This design was run with modified .lib files in place of the original ASAP7 PDK's. Gate delays, capacitances and power were changed (see the excerpt below), so these are not the results of the original ASAP7. The PDK's .lef, .gds and wire RC files are unchanged.

==> config.mk <==
export PLATFORM = asap7
export DESIGN_NAME = align_batch_sched
export DESIGN_NICKNAME = d
export VERILOG_FILES = /design/src/rtl/align_batch_sched.sv
export SDC_FILE = /design/constraint.sdc
export NUM_CORES = 1
export LEC_CHECK = 0
export ABC_AREA = 1
export ABC_CLOCK_PERIOD_IN_PS = 915
export BUFFER_PORTS_ARGS = -buffer_cell BUFx2_ASAP7_75t_R
export CAP_MARGIN = 25
export CORE_MARGIN = 2
export CORE_UTILIZATION = 40
export CORNER = WC
export CTS_CLUSTER_DIAMETER = 10
export DETAILED_ROUTE_END_ITERATION = 6
export PLACE_DENSITY = 0.71
export SLEW_MARGIN = 20
export SYNTH_ARGS = -nofsm -noshare
export SYNTH_HDL_FRONTEND = slang
export SYNTH_SLANG_ARGS = --single-unit
export WC_NLDM_LIB_FILES = /design/modified/asap7sc7p5t_AO_RVT_SS_nldm_211120.lib /design/modified/asap7sc7p5t_INVBUF_RVT_SS_nldm_220122.lib /design/modified/asap7sc7p5t_OA_RVT_SS_nldm_211120.lib /design/modified/asap7sc7p5t_SIMPLE_RVT_SS_nldm_211120.lib /design/modified/asap7sc7p5t_SEQ_RVT_SS_nldm_220123.lib
==> constraint.sdc <==
# times in ps, capacitances in fF
create_clock -name i_clk -period 915 [get_ports i_clk]
set_input_delay 91.5 -clock i_clk [delete_from_list [all_inputs] [get_ports i_clk]]
set_output_delay 91.5 -clock i_clk [all_outputs]
set_load 3 [all_outputs]
==> src/rtl/align_batch_sched.sv <==
// Batch scheduler ahead of the MAC aligner: collects N partial products, tracks the max exponent,
// then issues them one per cycle. Optional ALIGN_SCHED_ZERO_SKIP_EN excludes zero mantissas from max.
module align_batch_sched #(
    parameter int N  = 9,
    parameter int LW = 4
) (
    input  logic          i_clk,
    input  logic          i_rst_n,
    input  logic          i_valid,
    output logic          o_ready,
    input  logic [3:0]    i_denorm_pp,
    input  logic [5:0]    i_exp,
    input  logic [4:0]    i_Q_frac,
    input  logic          i_flush,
    output logic          o_valid,
    output logic [3:0]    o_denorm_pp,
    output logic [5:0]    o_exp,
    output logic [5:0]    o_max_exp,
    output logic [4:0]    o_Q_frac,
    output logic [LW-1:0] o_lane,
    output logic          o_last,
    output logic          o_busy
);
    localparam logic [0:0]    S_COLLECT = 1'b0;
    localparam logic [0:0]    S_ISSUE   = 1'b1;
    localparam logic [LW-1:0] LAST      = LW'(N - 1);

    logic [0:0]          r_state;
    logic [LW-1:0]       r_cnt;
    logic [LW-1:0]       r_ptr;
    logic [5:0]          r_mx;
    logic [4:0]          r_qf;
    logic [N-1:0][3:0]   r_pp;
    logic [N-1:0][5:0]   r_ex;

    logic                w_accept;
    logic                w_in_skip;
    logic [5:0]          w_in_exp;
    logic [5:0]          w_mx_nxt;
    logic [3:0]          w_iss_pp;
    logic [5:0]          w_iss_exp;

    assign o_ready  = (r_state == S_COLLECT);
    assign o_busy   = (r_state != S_COLLECT) || (r_cnt != '0);
    assign w_accept = i_valid & o_ready;
    assign w_iss_pp = r_pp[r_ptr];

`ifdef ALIGN_SCHED_ZERO_SKIP_EN
    // Zero mantissas don't vote on the max; clamp their exponent so the aligner's diff stays >= 0.
    assign w_in_skip = (i_denorm_pp[2:0] == 3'd0);
    assign w_iss_exp = (w_iss_pp[2:0] == 3'd0) ? r_mx : r_ex[r_ptr];
`else
    assign w_in_skip = 1'b0;
    assign w_iss_exp = r_ex[r_ptr];
`endif

    assign w_in_exp = w_in_skip ? 6'd0 : i_exp;
    assign w_mx_nxt = (r_cnt == '0)       ? w_in_exp :
                      (w_in_exp > r_mx)   ? w_in_exp : r_mx;

    // Entry storage needs no reset; it is always written before it is read.
    always_ff @(posedge i_clk) begin
        if (w_accept && !i_flush) begin
            r_pp[r_cnt] <= i_denorm_pp;
            r_ex[r_cnt] <= i_exp;
        end
    end

    always_ff @(posedge i_clk or negedge i_rst_n) begin
        if (!i_rst_n) begin
            r_state     <= S_COLLECT;
            r_cnt       <= '0;
            r_ptr       <= '0;
            r_mx        <= '0;
            r_qf        <= '0;
            o_valid     <= 1'b0;
            o_last      <= 1'b0;
            o_lane      <= '0;
            o_denorm_pp <= '0;
            o_exp       <= '0;
            o_max_exp   <= '0;
            o_Q_frac    <= '0;
        end else if (i_flush) begin
            r_state     <= S_COLLECT;
            r_cnt       <= '0;
            r_ptr       <= '0;
            r_mx        <= '0;
            o_valid     <= 1'b0;
            o_last      <= 1'b0;
            o_lane      <= '0;
            o_denorm_pp <= '0;
            o_exp       <= '0;
            o_max_exp   <= '0;
            o_Q_frac    <= '0;
        end else if (r_state == S_COLLECT) begin
            o_valid     <= 1'b0;
            o_last      <= 1'b0;
            o_lane      <= '0;
            o_denorm_pp <= '0;
            o_exp       <= '0;
            o_max_exp   <= '0;
            o_Q_frac    <= '0;
            if (w_accept) begin
                r_mx <= w_mx_nxt;
                if (r_cnt == '0) r_qf <= i_Q_frac;
                if (r_cnt == LAST) begin
                    r_state <= S_ISSUE;
                    r_cnt   <= '0;
                    r_ptr   <= '0;
                end else begin
                    r_cnt <= r_cnt + LW'(1);
                end
            end
        end else begin
            o_valid     <= 1'b1;
            o_last      <= (r_ptr == LAST);
            o_lane      <= r_ptr;
            o_denorm_pp <= w_iss_pp;
            o_exp       <= w_iss_exp;
            o_max_exp   <= r_mx;
            o_Q_frac    <= r_qf;
            if (r_ptr == LAST) begin
                r_state <= S_COLLECT;
                r_ptr   <= '0;
            end else begin
                r_ptr <= r_ptr + LW'(1);
            end
        end
    end
endmodule
==> asap7_excerpts/config.mk <==
# Some lines of asap7/config.mk
# The design's config.mk overrides what is set with ?=.
export DONT_USE_CELLS          = *x1p*_ASAP7* *xp*_ASAP7*
export DONT_USE_CELLS          += SDF* ICG*
export IO_PLACER_H             ?= M4
export IO_PLACER_V             ?= M5
export MIN_ROUTING_LAYER       ?= M2
export MIN_CLK_ROUTING_LAYER   ?= M4
export MAX_ROUTING_LAYER       ?= M7
==> asap7_excerpts/tech.lef <==
# Some lines of asap7/lef/asap7_tech_1x_201209.lef
LAYER M1
  TYPE ROUTING ;
  DIRECTION VERTICAL ;
  PITCH 0.036 ;
  WIDTH 0.018 ;
END M1
LAYER M2
  TYPE ROUTING ;
  DIRECTION HORIZONTAL ;
  WIDTH 0.018 ;
  PITCH 0.045 0.036 ;
END M2
LAYER M3
  TYPE ROUTING ;
  DIRECTION VERTICAL ;
  PITCH 0.036 ;
  WIDTH 0.018 ;
END M3
LAYER M4
  TYPE ROUTING ;
  DIRECTION HORIZONTAL ;
  PITCH 0.048 ;
  WIDTH 0.024 ;
END M4
LAYER M5
  TYPE ROUTING ;
  DIRECTION VERTICAL ;
  PITCH 0.048 ;
  WIDTH 0.024 ;
END M5
LAYER M6
  TYPE ROUTING ;
  DIRECTION HORIZONTAL ;
  PITCH 0.064 ;
  WIDTH 0.032 ;
END M6
LAYER M7
  TYPE ROUTING ;
  DIRECTION VERTICAL ;
  PITCH 0.064 ;
  WIDTH 0.032 ;
  TYPE ROUTING ;
  DIRECTION VERTICAL ;
END M7
# Some lines of asap7/lef/asap7sc7p5t_28_R_1x_220121a.lef
SITE asap7sc7p5t
  CLASS CORE ;
  SIZE 0.054 BY 0.270 ;
END asap7sc7p5t
==> asap7_excerpts/setRC.tcl <==
# Some lines of asap7/setRC.tcl
# Resistance in kohm and capacitance in fF, per um of wire. Final timing uses extracted values instead.
set_layer_rc -layer M2 -resistance 4.62311E-02 -capacitance 1.84542E-01
set_layer_rc -layer M3 -resistance 3.63251E-02 -capacitance 1.53955E-01
set_layer_rc -layer M4 -resistance 2.03083E-02 -capacitance 1.89434E-01
set_layer_rc -layer M5 -resistance 1.93005E-02 -capacitance 1.71593E-01
set_layer_rc -layer M6 -resistance 1.18619E-02 -capacitance 1.76146E-01
set_layer_rc -layer M7 -resistance 1.25311E-02 -capacitance 1.47030E-01
set_wire_rc -signal -resistance 3.23151E-02 -capacitance 1.73323E-01
set_wire_rc -clock -resistance 5.13971E-02 -capacitance 1.44549E-01
==> asap7_excerpts/modified/cells.lib <==
/* modified .lib: these are not the original PDK's values */
/* An excerpt, not the whole library; the values are the modified ones that the flow read. It holds,
   for a selection of cell families, the type with the most total area after synthesis of run 1.
   Some cells of the worst setup path after layout of run 1 are included. Some of that path's arcs
   have their delay table, with only the index points near the path's slews and loads. Where several
   tables fit an arc's edges, the slowest sets its delay; tables that set no delay on this path are
   left out. The other tables are samples, cut to their first index points. All files have the units
   and conditions of the first. Everything else is left out. */
/* /design/modified/asap7sc7p5t_AO_RVT_SS_nldm_211120.lib (modified) */
library (asap7sc7p5t_AO_RVT_SS_nldm_211120) {
  delay_model : table_lookup;
  capacitive_load_unit (1,ff);
  leakage_power_unit : "1pW";
  time_unit : "1ps";
  voltage_unit : "1V";
  input_threshold_pct_fall : 50;
  input_threshold_pct_rise : 50;
  nom_voltage : 0.63;
  output_threshold_pct_fall : 50;
  output_threshold_pct_rise : 50;
  slew_lower_threshold_pct_fall : 10;
  slew_lower_threshold_pct_rise : 10;
  slew_upper_threshold_pct_fall : 90;
  slew_upper_threshold_pct_rise : 90;
  lu_table_template (delay_template_7x7_x1) {
    variable_1 : input_net_transition;
    variable_2 : total_output_net_capacitance;
  }
  power_lut_template (power_template_7x7_x1) {
    variable_1 : input_transition_time;
    variable_2 : total_output_net_capacitance;
  }
  cell (AO21x1_ASAP7_75t_R) {
    area : 0.08748;
    leakage_power () {
      value : 3877.24;
    }
    pin (Y) {
      direction : output;
      function : "(A1 * A2) + (B)";
      timing () {
        related_pin : "B";
        timing_sense : positive_unate;
        timing_type : combinational;
        when : "(!A1 * A2)";
        cell_fall (delay_template_7x7_x1) {
          index_1 ("20, 40");
          index_2 ("0.72, 1.44");
          values ( \
            "36.9947, 41.9058", \
            "41.9838, 46.8975" \
          );
        }
      }
      internal_power () {
        related_pin : "B";
        when : "(!A1 * !A2)";
        rise_power (power_template_7x7_x1) {
          index_1 ("5, 10, 20");
          index_2 ("0.72, 1.44");
          values ( \
            "0.0685309, 0.0707791", \
            "0.0665458, 0.068881", \
            "0.062896, 0.0649621" \
          );
        }
      }
    }
    pin (A1) {
      direction : input;
      capacitance : 0.519651;
    }
    pin (A2) {
      direction : input;
      capacitance : 0.533535;
    }
    pin (B) {
      direction : input;
      capacitance : 0.534432;
    }
  }
  cell (AOI21x1_ASAP7_75t_R) {
    area : 0.11664;
    pin (Y) {
      direction : output;
      function : "(!A1 * !B) + (!A2 * !B)";
      timing () {
        related_pin : "A1";
        timing_sense : negative_unate;
        timing_type : combinational;
        cell_rise (delay_template_7x7_x1) {
          index_1 ("10, 20, 40");
          index_2 ("0.72, 1.44, 2.88");
          values ( \
            "16.6521, 21.7418, 31.5916", \
            "19.1652, 24.2817, 34.2209", \
            "22.8354, 28.8336, 39.2588" \
          );
        }
      }
    }
    pin (A1) {
      direction : input;
      capacitance : 1.03974;
    }
    pin (A2) {
      direction : input;
      capacitance : 0.894206;
    }
    pin (B) {
      direction : input;
      capacitance : 1.07701;
    }
  }
  cell (AOI22x1_ASAP7_75t_R) {
    area : 0.1458;
    pin (Y) {
      direction : output;
      function : "(!A1 * !B1) + (!A1 * !B2) + (!A2 * !B1) + (!A2 * !B2)";
      timing () {
        related_pin : "B2";
        timing_sense : negative_unate;
        timing_type : combinational;
        when : "(!A1 * !A2 * B1)";
        cell_fall (delay_template_7x7_x1) {
          index_1 ("20, 40, 80, 160");
          index_2 ("0.72, 1.44");
          values ( \
            "18.9391, 22.3487", \
            "24.8657, 29.2116", \
            "32.9549, 38.938", \
            "43.8528, 52.0578" \
          );
        }
      }
    }
    pin (A1) {
      direction : input;
      capacitance : 0.997533;
    }
    pin (A2) {
      direction : input;
      capacitance : 1.13331;
    }
    pin (B1) {
      direction : input;
      capacitance : 0.910139;
    }
    pin (B2) {
      direction : input;
      capacitance : 1.04873;
    }
  }
}
/* /design/modified/asap7sc7p5t_INVBUF_RVT_SS_nldm_220122.lib (modified) */
library (asap7sc7p5t_INVBUF_RVT_SS_nldm_211120) {
  lu_table_template (delay_template_7x7_x1) {
    variable_1 : input_net_transition;
    variable_2 : total_output_net_capacitance;
  }
  cell (BUFx2_ASAP7_75t_R) {
    area : 0.0729;
    leakage_power () {
      value : 2677.98;
    }
    pin (Y) {
      direction : output;
      function : "A";
    }
    pin (A) {
      direction : input;
      capacitance : 0.5065;
    }
  }
  cell (BUFx5_ASAP7_75t_R) {
    area : 0.11664;
    pin (Y) {
      direction : output;
      function : "A";
      timing () {
        related_pin : "A";
        timing_sense : positive_unate;
        timing_type : combinational;
        cell_rise (delay_template_7x7_x1) {
          index_1 ("40, 80, 160");
          index_2 ("23.04, 46.08, 92.16");
          values ( \
            "67.4697, 96.6695, 154.351", \
            "79.7322, 108.733, 166.359", \
            "96.8496, 125.918, 183.688" \
          );
        }
      }
    }
    pin (A) {
      direction : input;
      capacitance : 0.587514;
    }
  }
  cell (INVx1_ASAP7_75t_R) {
    area : 0.04374;
    leakage_power () {
      value : 954.663;
    }
    pin (Y) {
      direction : output;
      function : "!A";
      timing () {
        related_pin : "A";
        timing_sense : negative_unate;
        timing_type : combinational;
        cell_rise (delay_template_7x7_x1) {
          index_1 ("20, 40, 80");
          index_2 ("0.72, 1.44");
          values ( \
            "14.6016, 19.2276", \
            "19.361, 25.7532", \
            "25.6607, 34.5614" \
          );
        }
      }
    }
    pin (A) {
      direction : input;
      capacitance : 0.694519;
    }
  }
  cell (INVx2_ASAP7_75t_R) {
    area : 0.05832;
    pin (Y) {
      direction : output;
      function : "!A";
      timing () {
        related_pin : "A";
        timing_sense : negative_unate;
        timing_type : combinational;
        cell_fall (delay_template_7x7_x1) {
          index_1 ("80, 160, 320");
          index_2 ("23.04, 46.08, 92.16");
          values ( \
            "85.3575, 138.171, 244.394", \
            "114.611, 168.779, 275.478", \
            "159.064, 227.24, 335.204" \
          );
        }
      }
    }
    pin (A) {
      direction : input;
      capacitance : 1.33123;
    }
  }
}
/* /design/modified/asap7sc7p5t_OA_RVT_SS_nldm_211120.lib (modified) */
library (asap7sc7p5t_OA_RVT_SS_nldm_211120) {
  lu_table_template (delay_template_7x7_x1) {
    variable_1 : input_net_transition;
    variable_2 : total_output_net_capacitance;
  }
  power_lut_template (power_template_7x7_x1) {
    variable_1 : input_transition_time;
    variable_2 : total_output_net_capacitance;
  }
  cell (OA21x2_ASAP7_75t_R) {
    area : 0.10206;
    leakage_power () {
      value : 3968.13;
    }
    pin (Y) {
      direction : output;
      function : "(A1 * B) + (A2 * B)";
      timing () {
        related_pin : "A1";
        timing_sense : positive_unate;
        timing_type : combinational;
        cell_rise (delay_template_7x7_x1) {
          index_1 ("5, 10");
          index_2 ("1.44, 2.88");
          values ( \
            "32.0091, 38.1595", \
            "33.6321, 39.7909" \
          );
        }
      }
      internal_power () {
        related_pin : "B";
        when : "(!A1 * A2)";
        rise_power (power_template_7x7_x1) {
          index_1 ("5, 10, 20");
          index_2 ("1.44, 2.88, 5.76");
          values ( \
            "0.129395, 0.135079, 0.140375", \
            "0.127584, 0.133068, 0.138455", \
            "0.124526, 0.129493, 0.134872" \
          );
        }
      }
    }
    pin (A1) {
      direction : input;
      capacitance : 0.692557;
    }
    pin (A2) {
      direction : input;
      capacitance : 0.732947;
    }
    pin (B) {
      direction : input;
      capacitance : 0.717671;
    }
  }
}
/* /design/modified/asap7sc7p5t_SIMPLE_RVT_SS_nldm_211120.lib (modified) */
library (asap7sc7p5t_SIMPLE_RVT_SS_nldm_211120) {
  lu_table_template (delay_template_7x7_x1) {
    variable_1 : input_net_transition;
    variable_2 : total_output_net_capacitance;
  }
  cell (AND2x2_ASAP7_75t_R) {
    area : 0.08748;
    leakage_power () {
      value : 4155.57;
    }
    pin (Y) {
      direction : output;
      function : "(A * B)";
      timing () {
        related_pin : "A";
        timing_sense : positive_unate;
        timing_type : combinational;
        cell_rise (delay_template_7x7_x1) {
          index_1 ("5, 10, 20");
          index_2 ("1.44, 2.88");
          values ( \
            "38.531, 46.2569", \
            "40.4726, 48.1947", \
            "44.0397, 51.7377" \
          );
        }
      }
    }
    pin (A) {
      direction : input;
      capacitance : 0.425121;
    }
    pin (B) {
      direction : input;
      capacitance : 0.465869;
    }
  }
  cell (NAND2x1_ASAP7_75t_R) {
    area : 0.08748;
    leakage_power () {
      value : 2865.92;
    }
    pin (Y) {
      direction : output;
      function : "(!A) + (!B)";
      timing () {
        related_pin : "A";
        timing_sense : negative_unate;
        timing_type : combinational;
        cell_rise (delay_template_7x7_x1) {
          index_1 ("5, 10, 20");
          index_2 ("0.72, 1.44, 2.88");
          values ( \
            "20.6818, 27.2397, 40.0792", \
            "22.9535, 29.5678, 42.4605", \
            "27.8414, 34.4155, 47.3087" \
          );
        }
      }
    }
    pin (A) {
      direction : input;
      capacitance : 1.19312;
    }
    pin (B) {
      direction : input;
      capacitance : 1.19253;
    }
  }
  cell (NOR2x1_ASAP7_75t_R) {
    area : 0.08748;
    leakage_power () {
      value : 1758.29;
    }
    pin (Y) {
      direction : output;
      function : "(!A * !B)";
      timing () {
        related_pin : "A";
        timing_sense : negative_unate;
        timing_type : combinational;
        cell_rise (delay_template_7x7_x1) {
          index_1 ("5, 10, 20");
          index_2 ("0.72, 1.44");
          values ( \
            "17.152, 22.8716", \
            "19.1595, 24.9215", \
            "22.6347, 28.4398" \
          );
        }
      }
    }
    pin (A) {
      direction : input;
      capacitance : 1.21286;
    }
    pin (B) {
      direction : input;
      capacitance : 1.23279;
    }
  }
  cell (OR3x1_ASAP7_75t_R) {
    area : 0.08748;
    leakage_power () {
      value : 2667.86;
    }
    pin (Y) {
      direction : output;
      function : "(A) + (B) + (C)";
      timing () {
        related_pin : "A";
        timing_sense : positive_unate;
        timing_type : combinational;
        cell_rise (delay_template_7x7_x1) {
          index_1 ("5, 10");
          index_2 ("0.72, 1.44, 2.88");
          values ( \
            "16.5557, 20.7498, 28.7867", \
            "18.0566, 22.2713, 30.346" \
          );
        }
      }
    }
    pin (A) {
      direction : input;
      capacitance : 0.593113;
    }
    pin (B) {
      direction : input;
      capacitance : 0.551775;
    }
    pin (C) {
      direction : input;
      capacitance : 0.552338;
    }
  }
  cell (TIEHIx1_ASAP7_75t_R) {
    area : 0.04374;
    leakage_power () {
      value : 2.30218;
    }
    pin (H) {
      direction : output;
      function : "1";
    }
  }
  cell (XOR2x2_ASAP7_75t_R) {
    area : 0.16038;
    leakage_power () {
      value : 6615.98;
    }
    pin (Y) {
      direction : output;
      function : "(A * !B) + (!A * B)";
      timing () {
        related_pin : "A";
        timing_sense : positive_unate;
        timing_type : combinational;
        when : "!B";
        cell_rise (delay_template_7x7_x1) {
          index_1 ("5, 10, 20");
          index_2 ("1.44, 2.88, 5.76");
          values ( \
            "46.9751, 55.6577, 70.6178", \
            "49.0464, 57.7104, 72.6599", \
            "52.6146, 61.2783, 76.2037" \
          );
        }
      }
    }
    pin (A) {
      direction : input;
      capacitance : 1.08449;
    }
    pin (B) {
      direction : input;
      capacitance : 1.15348;
    }
  }
}
/* /design/modified/asap7sc7p5t_SEQ_RVT_SS_nldm_220123.lib (modified) */
library (asap7sc7p5t_SEQ_RVT_SS_nldm_220123) {
  lu_table_template (delay_template_7x7) {
    variable_1 : input_net_transition;
    variable_2 : total_output_net_capacitance;
  }
  power_lut_template (passive_power_template_7x1) {
    variable_1 : input_transition_time;
  }
  cell (DFFASRHQNx1_ASAP7_75t_R) {
    area : 0.37908;
    pin (QN) {
      direction : output;
      function : "IQN";
      timing () {
        related_pin : "CLK";
        timing_sense : non_unate;
        timing_type : rising_edge;
        cell_rise (delay_template_7x7) {
          index_1 ("20, 40");
          index_2 ("1.44, 2.88");
          values ( \
            "90.9072, 104.657", \
            "97.9675, 111.714" \
          );
        }
      }
    }
    pin (CLK) {
      direction : input;
      capacitance : 0.533798;
    }
    pin (D) {
      direction : input;
      capacitance : 0.649208;
    }
    pin (RESETN) {
      direction : input;
      capacitance : 0.865951;
    }
    pin (SETN) {
      direction : input;
      capacitance : 1.26248;
    }
    ff (IQN,IQNN) {
      clear : "!SETN";
      clocked_on : "CLK";
      next_state : "!D";
      preset : "!RESETN";
    }
  }
  cell (DFFHQNx1_ASAP7_75t_R) {
    area : 0.2916;
    leakage_power () {
      value : 8909.52;
    }
    pin (QN) {
      direction : output;
      function : "IQN";
    }
    pin (CLK) {
      direction : input;
      capacitance : 0.549365;
      internal_power () {
        when : "(!D * !QN)";
        fall_power (passive_power_template_7x1) {
          index_1 ("5, 10");
          values ( \
            "0.690492, 0.687274" \
          );
        }
      }
    }
    pin (D) {
      direction : input;
      capacitance : 0.645413;
    }
    ff (IQN,IQNN) {
      clocked_on : "CLK";
      next_state : "!D";
    }
  }
}
The following results are with the modified .lib, not the original.
## The excerpt's cells in the synthesized netlist of run 1

Cells by type:

| cell type | number | area (um^2) |
|---|---|---|
| DFFHQNx1 | 90 | 26.244 |
| DFFASRHQNx1 | 47 | 17.817 |
| AO21x1 | 96 | 8.398 |
| OA21x2 | 60 | 6.124 |
| INVx1 | 112 | 4.899 |
| NOR2x1 | 51 | 4.461 |
| NAND2x1 | 45 | 3.937 |
| OR3x1 | 39 | 3.412 |
| AND2x2 | 36 | 3.149 |
| AOI21x1 | 25 | 2.916 |
| BUFx2 | 34 | 2.479 |
| AOI22x1 | 11 | 1.604 |
| XOR2x2 | 2 | 0.321 |
| INVx2 | 4 | 0.233 |
| BUFx5 | 1 | 0.117 |
| TIEHIx1 | 1 | 0.044 |
| types not in the excerpt (17) | 70 | 8.267 |
| total | 724 | 94.420 |

## Slew, load and delay along the final worst setup path of run 1

Loads are pin plus wire capacitance. Wire resistance can move a delay away from a plain table lookup.

- Path type: register to register
- Clock arrival at the launching flip-flop: 120.9 ps

Arcs:

| cell type | arc | transitions | input wire delay (ps) | slew at the input (ps) | fanout | load (fF) | arc delay (ps) | arrival at the output (ps) |
|---|---|---|---|---|---|---|---|---|
| DFFASRHQNx1 | CLK to QN | rise to rise | 0.0 | 23.0 | 3 | 1.84 | 95.7 | 216.6 |
| BUFx5 | A to Y | rise to rise | 0.1 | 48.6 | 56 | 54.54 | 96.3 | 313.1 |
| INVx2 | A to Y | rise to fall | 19.2 | 184.4 | 30 | 24.31 | 121.8 | 454.1 |
| AO21x1 | A1 to Y | fall to fall | 6.7 | 156.0 | 1 | 0.93 | 65.2 | 526.1 |
| AO21x1 | B to Y | fall to fall | 0.1 | 22.4 | 1 | 1.16 | 40.5 | 566.7 |
| AOI21x1 | A1 to Y | fall to rise | 0.1 | 24.1 | 1 | 1.37 | 24.7 | 591.5 |
| AOI22x1 | B2 to Y | rise to fall | 0.2 | 61.4 | 1 | 0.80 | 29.7 | 621.4 |
| INVx1 | A to Y | fall to rise | 0.1 | 49.8 | 1 | 0.71 | 20.8 | 642.2 |

- Data arrival time: 642.3 ps
- Data required time: 1001.9 ps
- Setup slack: 359.7 ps

The following results are with the modified .lib, not the original.
==> flow_metrics.env, run 1 <==
export IMPL_place_area_um2=98.60
export IMPL_drive_above_1_share=0.2732
export IMPL_finalInstanceArea_um2=104.7
export IMPL_crit_arrival_ps=642
export IMPL_drc=0
export IMPL_dieHeight_um=19.36
export IMPL_totalNegativeSetupSlack_ps=0
export IMPL_yosysWarnings=1
export IMPL_postRouteAntennaNets=0
export IMPL_worstSetupEndpointType="register"
export IMPL_report_final_setup_viol=0
export IMPL_wl_per_cell_um=1.857
export IMPL_dieArea_um2=374.9
export IMPL_row_count=56
export IMPL_drtPass1Iterations=4
export IMPL_clk_latency_ps=122
export IMPL_multi_input_area_um2=39.61
export IMPL_grt_pass1_vias=5284
export IMPL_rsz0062_at_grt="no"
export IMPL_power_density_nw_per_um2=4240
export IMPL_crit_end="o_exp[4]"
export IMPL_syn_inst=724
export IMPL_most_common_layout_cells="INVx1, AO21x1, DFFHQNx1"
export IMPL_layoutNonFillerInstCount=921
export IMPL_grt_first_pass_wirelength_mm=2.695
export IMPL_fin_skew_ps=8.744
export IMPL_seq_area_um2=44.06
export IMPL_internal_power_mw=0.3395
export IMPL_clockPowerShare=0.343
export IMPL_start_util=0.4086
export IMPL_final_common_cell="INVx1"
export IMPL_p_leak_nw=2575
export IMPL_cts_tree="built"
export IMPL_start_kind="register"
export IMPL_min_period_ps=555.3
export IMPL_fmax_ghz=1.801
export IMPL_swShare=0.2292
export IMPL_status="finished clean"
export IMPL_final_max_slew_viol_count=0
export IMPL_root_buffer="BUFx4"
export IMPL_gp_congestion=0.5355
export IMPL_viasPerCell=6.420
export IMPL_maxCapViolations=0
export IMPL_clk_pin_slew_ps=24
export IMPL_die_w_um=19.36
export IMPL_drtIter0Drc=116
export IMPL_numCtsBuffers=17
export IMPL_r2r_slack_ps=360
export IMPL_p_sw_mw=0.1017
export IMPL_startpoint="r_ptr[0]"
export IMPL_core_area_um2=231.1
export IMPL_antenna_cells=0
export IMPL_htreeDepth=4
export IMPL_combPwrFrac=0.126
export IMPL_cp_max_fo=56
export IMPL_seq_power_share=0.530
export IMPL_min_path_type="input port to asynchronous set/reset pin"
export IMPL_path_class="register to register"
export IMPL_grt_max_degree=57
export IMPL_area_delta_synth_final_pct=10.84
export IMPL_overflow=0
export IMPL_syn_area_per_cell_um2=0.1304
export IMPL_hold_violations=0
export IMPL_io_buffers=47
export IMPL_io_pins=48
export IMPL_slew_headroom=0.3759
export IMPL_synth_seq_cells=137
export IMPL_syn_cell_area_um2=94.42
export IMPL_peakVddDrop_mv=1.479
export IMPL_cp_required_ps=1002
export IMPL_dp_hpwl_mm=1.154
export IMPL_num_vias=5913
export IMPL_grt_total_usage=0.05676
export IMPL_routed_wl_mm=1.710
export IMPL_power_total_mw=0.4438
export IMPL_cts_sinks=137
export IMPL_worst_slew_pin_slew_ps=199.7
export IMPL_regToRegEndpoint="o_exp[4]"
export IMPL_fin_crit_sh=0.6069
export IMPL_fill_cells=1168
export IMPL_dp_cells=883
export IMPL_clk_path_buf_depth=2
export IMPL_synth_cell_type_count=33
export IMPL_rr_startpoint="r_ptr[0]"
export IMPL_final_nets=815
export IMPL_r2r_cells=7
export IMPL_synth_seq_area_share=0.4666
[worst min-delay path by stage]
stage | start | end | slack, ps | cells past startpoint
3_5_place_dp | r_qf[1] | o_Q_frac[1] | 102 | 2
2_1_floorplan | i_rst_n | o_Q_frac[0] | 63 | 0
6_report | i_rst_n | r_qf[2] | 5 | 2
3_3_place_gp | r_qf[2] | o_Q_frac[2] | 101 | 2
4_1_cts | i_Q_frac[4] | r_qf[4] | 3 | 2
5_1_grt | i_rst_n | r_qf[4] | 4 | 2
[synthesized netlist by cell type]
library cell,instances,area share
AND3x1,3,0.0028
INVx1,112,0.052
OAI22x1,1,0.0015
BUFx5,1,0.0012
OA21x2,60,0.065
OR3x1,39,0.036
AOI22x1,11,0.017
AND3x4,1,0.0022
BUFx6f,5,0.0077
AOI211x1,1,0.0019
OR4x1,1,0.0011
XOR2x2,2,0.0034
TIEHIx1,1,0.00046
INVx4,2,0.0019
NAND2x2,3,0.0046
NOR2x2,1,0.0015
AOI21x1,25,0.031
OAI21x1,16,0.020
AO21x2,10,0.011
BUFx2,34,0.026
AND2x2,36,0.033
OR2x2,4,0.0037
AO21x1,96,0.089
OA211x2,1,0.0012
DFFHQNx1,90,0.28
BUFx3,12,0.011
AO32x1,4,0.0049
BUFx4f,2,0.0025
BUFx12f,3,0.0083
DFFASRHQNx1,47,0.19
INVx2,4,0.0025
NOR2x1,51,0.047
NAND2x1,45,0.042
[final cells by class]
type | instances | share of cell area
Sequential cell | 137 | 0.4210
Timing Repair Buffer | 64 | 0.04514
Tap cell | 112 | 0.03121
Clock inverter | 9 | 0.007244
Tie cell | 47 | 0.01964
Inverter | 118 | 0.05085
Multi-Input combinational cell | 411 | 0.3785
Clock buffer | 23 | 0.04639
[worst max-delay path, cell delays in order (launching register included)]
cell and delay (ps):
DFFASRHQNx1 96, BUFx5 96, INVx2 122, AO21x1 65, AO21x1 41, AOI21x1 25, AOI22x1 30, INVx1 21
[power groups by stage]
| stage | Clock (mW) | Combinational, mW | Sequential (mW) |
|---|---|---|---|
| after floorplan | 0 | 0.0523 | 0.239 |
| after global placement | 0 | 0.0550 | 0.241 |
| after detailed placement | 0 | 0.0554 | 0.241 |
| after CTS | 0.153 | 0.0560 | 0.235 |
| after global routing | 0.158 | 0.0590 | 0.236 |
| final | 0.152 | 0.0561 | 0.235 |
[kinds of logic after synthesis]
kind of cell              count (synthesis)  synth area share
AOI/OAI and AO/OA                       225            0.2418
buffers and inverters                   175            0.1133
DFF                                     137            0.4666
and+or+nand+nor                         184            0.1743
xor gates and xnor gates                  2          0.003397
other                                     1         0.0004632
[per-layer routing]
| layer | track usage | wire [um] | share of wire | vias up |
|---|---|---|---|---|
| M5 | 0.01903 | 49 | 0.029 | 0 |
| M6 | 0 | 0 | 0 | 0 |
| M7 | 0 | 0 | 0 | - |
| M4 | 0.01819 | 127 | 0.074 | 43 |
| M1 | - | - | - | 2396 |
| M3 | 0.1099 | 812 | 0.47 | 245 |
| M2 | 0.1307 | 720 | 0.42 | 3229 |
[registers in the layout, indices dropped and copies added, names as in the netlist]
register / count
r_pp: 36
o_denorm_pp: 4
r_qf: 5
o_Q_frac: 5
o_valid: 1
o_max_exp: 6
r_ex: 54
o_lane: 4
o_last: 1
r_mx: 6
r_ptr: 4
r_state: 1
r_cnt: 4
o_exp: 6
[metrics by stage]
step | setup slack, ps | hold slack [ps] | util
CTS | 371.4 | 3.431 | 0.4526
global placement | 370.5 | 100.6 | 0.4267
detailed placement | 366.9 | 101.9 | 0.4267
finish | 359.7 | 4.996 | 0.4529
global route | 340.9 | 3.700 | 0.4529
floorplan | 485.8 | 62.69 | -
[timing repair]
action,4_1_cts,5_1_grt
setup buffers,0,0
resized for setup,0,0
setup endpoints to repair,0,0
hold endpoints to repair,27,1
hold buffers,5,1
No activity file was read; power rests on OpenSTA's default activity.
==> run 2, diff against run 1 <==
--- a/config.mk
+++ b/config.mk
@@ -6,7 +6,7 @@
 export NUM_CORES = 1
 export LEC_CHECK = 0
 export ABC_AREA = 1
-export ABC_CLOCK_PERIOD_IN_PS = 915
+export ABC_CLOCK_PERIOD_IN_PS = 555
 export BUFFER_PORTS_ARGS = -buffer_cell BUFx2_ASAP7_75t_R
 export CAP_MARGIN = 25
 export CORE_MARGIN = 2
==> constraint.sdc (replaced) <==
# times in ps, capacitances in fF
create_clock -name i_clk -period 555 [get_ports i_clk]
set_input_delay 55.5 -clock i_clk [delete_from_list [all_inputs] [get_ports i_clk]]
set_output_delay 55.5 -clock i_clk [all_outputs]
set_load 3 [all_outputs]
The following results are with the modified .lib, not the original.
==> flow_metrics.env, run 2 (same netlist as run 1, synthesis figures left out) <==
export IMPL_path_class="register to register"
export IMPL_cts_sinks=137
export IMPL_die_w_um=19.36
export IMPL_totalNegativeSetupSlack_ps=0
export IMPL_power_density_nw_per_um2=6950
export IMPL_dp_hpwl_mm=1.193
export IMPL_io_buffers=47
export IMPL_cp_depth=6
export IMPL_antenna_cells=0
export IMPL_drive_above_1_share=0.2890
export IMPL_clk_path_buf_depth=2
export IMPL_cp_max_fo=30
export IMPL_maxCapViolations=0
export IMPL_r2r_slack_ps=79
export IMPL_postRouteAntennaNets=0
export IMPL_postCtsHoldBufs=20
export IMPL_fin_skew_ps=8.586
export IMPL_routed_wl_mm=1.772
export IMPL_cts_tree="built"
export IMPL_dieArea_um2=374.9
export IMPL_dp_cells=886
export IMPL_drtPass1Iterations=4
export IMPL_r2r_cells=6
export IMPL_min_period_ps=476.4
export IMPL_row_count=56
export IMPL_drtIter0Drc=121
export IMPL_hold_violations=0
export IMPL_num_vias=6036
export IMPL_rsz0062_at_grt="no"
export IMPL_status="finished clean"
export IMPL_crit_buf_inv=2
export IMPL_cp_slowest_stage_delay_ps=126
export IMPL_setup_slack_ps=78.56
export IMPL_io_pins=48
export IMPL_report_final_setup_viol=0
export IMPL_worst_slew_pin_slew_ps=200.1
export IMPL_critical_path_top_delay_family="simple AND/OR/NAND/NOR gates"
export IMPL_grt_util_m4=0.01220
export IMPL_clk_pin_slew_ps=23
export IMPL_root_buffer="BUFx4"
export IMPL_start_util=0.4086
export IMPL_clk_latency_ps=121
export IMPL_largest_register="r_ex"
export IMPL_postLayoutCoreUtil=0.4607
export IMPL_grtUsagem2=0.1349
export IMPL_start_kind="register"
export IMPL_wl_per_cell_um=1.887
export IMPL_drc=0
export IMPL_grt_max_degree=36
export IMPL_grt_busiest_layer="M2"
export IMPL_crit_arrival_ps=588
export IMPL_grt_pass1_vias=5569
export IMPL_overflow=0
export IMPL_fin_crit_sh=0.8585
export IMPL_grt_first_pass_wirelength_mm=2.803
export IMPL_cp_required_ps=666
export IMPL_grt_util_m3=0.1201
export IMPL_worstSetupEndpointType="register"
export IMPL_fmax_ghz=2.099
export IMPL_final_nets=833
export IMPL_htreeDepth=4
export IMPL_finalInstanceArea_um2=106.4
export IMPL_path_cells="INVx4, OR3x1, INVx4, AND3x4, NOR2x1, AO21x2"
export IMPL_viasPerCell=6.428
export IMPL_cts_setup_buffers=0
export IMPL_layoutNonFillerInstCount=939
export IMPL_most_common_layout_cells="INVx1, AO21x1, DFFHQNx1"
export IMPL_dieHeight_um=19.36
export IMPL_path_common_cell="INVx4"
export IMPL_largest_reg_flops=54
export IMPL_dp_slack_ps=88.48
export IMPL_place_area_um2=98.98
export IMPL_area_delta_synth_final_pct=12.74
export IMPL_final_max_slew_viol_count=0
export IMPL_slew_headroom=0.3748
export IMPL_grt_total_usage=0.05905
export IMPL_final_common_cell="INVx1"
export IMPL_core_area_um2=231.1
export IMPL_crit_slowest_cell="AND3x4"
export IMPL_peakVddDrop_mv=2.407
export IMPL_min_path_type="input port to asynchronous set/reset pin"
export IMPL_top_regs="r_ex: 54 flops, r_pp: 36 flops"
export IMPL_numCtsBuffers=17
export IMPL_gp_congestion=0.5483
export IMPL_p_leak_nw=2626
run 2: cell types whose count changed in the layout (fill, tap and decap cells not counted):
| cell | change |
|---|---|
| BUFx2 | +11 |
| BUFx3 | +6 |
| BUFx6f | +2 |
| INVx4 | +2 |
| BUFx10 | -1 |
| BUFx24 | +1 |
| BUFx4 | -1 |
| BUFx5 | +1 |
| INVx2 | -1 |
| INVx3 | -1 |
| INVx6 | -1 |
run 2: path summary, 6_finish.rpt:
kind | start | end
worst max-delay path | r_state | r_pp[1]
worst min-delay path | i_rst_n | r_qf[2]
worst max register to register | r_state | r_pp[1]
worst min register to register | r_qf[1] | o_Q_frac[1]
max in group asynchronous | i_rst_n | o_lane[1]
min in group i_clk | i_flush | r_cnt[3]
run 2: metal layers:
layer,up-vias,routed length (um)
M7,-,0
M6,0,0
M5,0,51
M4,47,114
M3,249,893
M2,3308,712
M1,2432,-
run 2: per-stage QoR:
| stage | hold slack [ps] | power, mW |
|---|---|---|
| floorplan | 26.69 | 0.4789 |
| global placement | 93.87 | 0.4852 |
| detailed placement | 94.44 | 0.4859 |
| CTS | 1.150 | 0.7420 |
| global route | 1.039 | 0.7551 |
| finish | 2.593 | 0.7399 |
run 2: area by class of cell:
cell class / instances / area (um^2)
Clock buffer: 24 / 5.176
Clock inverter: 8 / 0.6853
Fill cell: 1154 / 124.6
Inverter: 118 / 5.322
Multi-Input combinational cell: 411 / 39.61
Sequential cell: 137 / 44.06
Tap cell: 112 / 3.266
Tie cell: 47 / 2.056
Timing Repair Buffer: 82 / 6.269
run 2: worst min-delay path, delay by kind of cell:
kind	cells	cell delay, ps
buf+inv	4	115
run 2: power breakdown:
part	switching [mW]	leakage (nW)	internal [mW]
registers	0.0189	1040	0.367
logic	0.0423	1410	0.0489
clock network	0.106	168	0.154
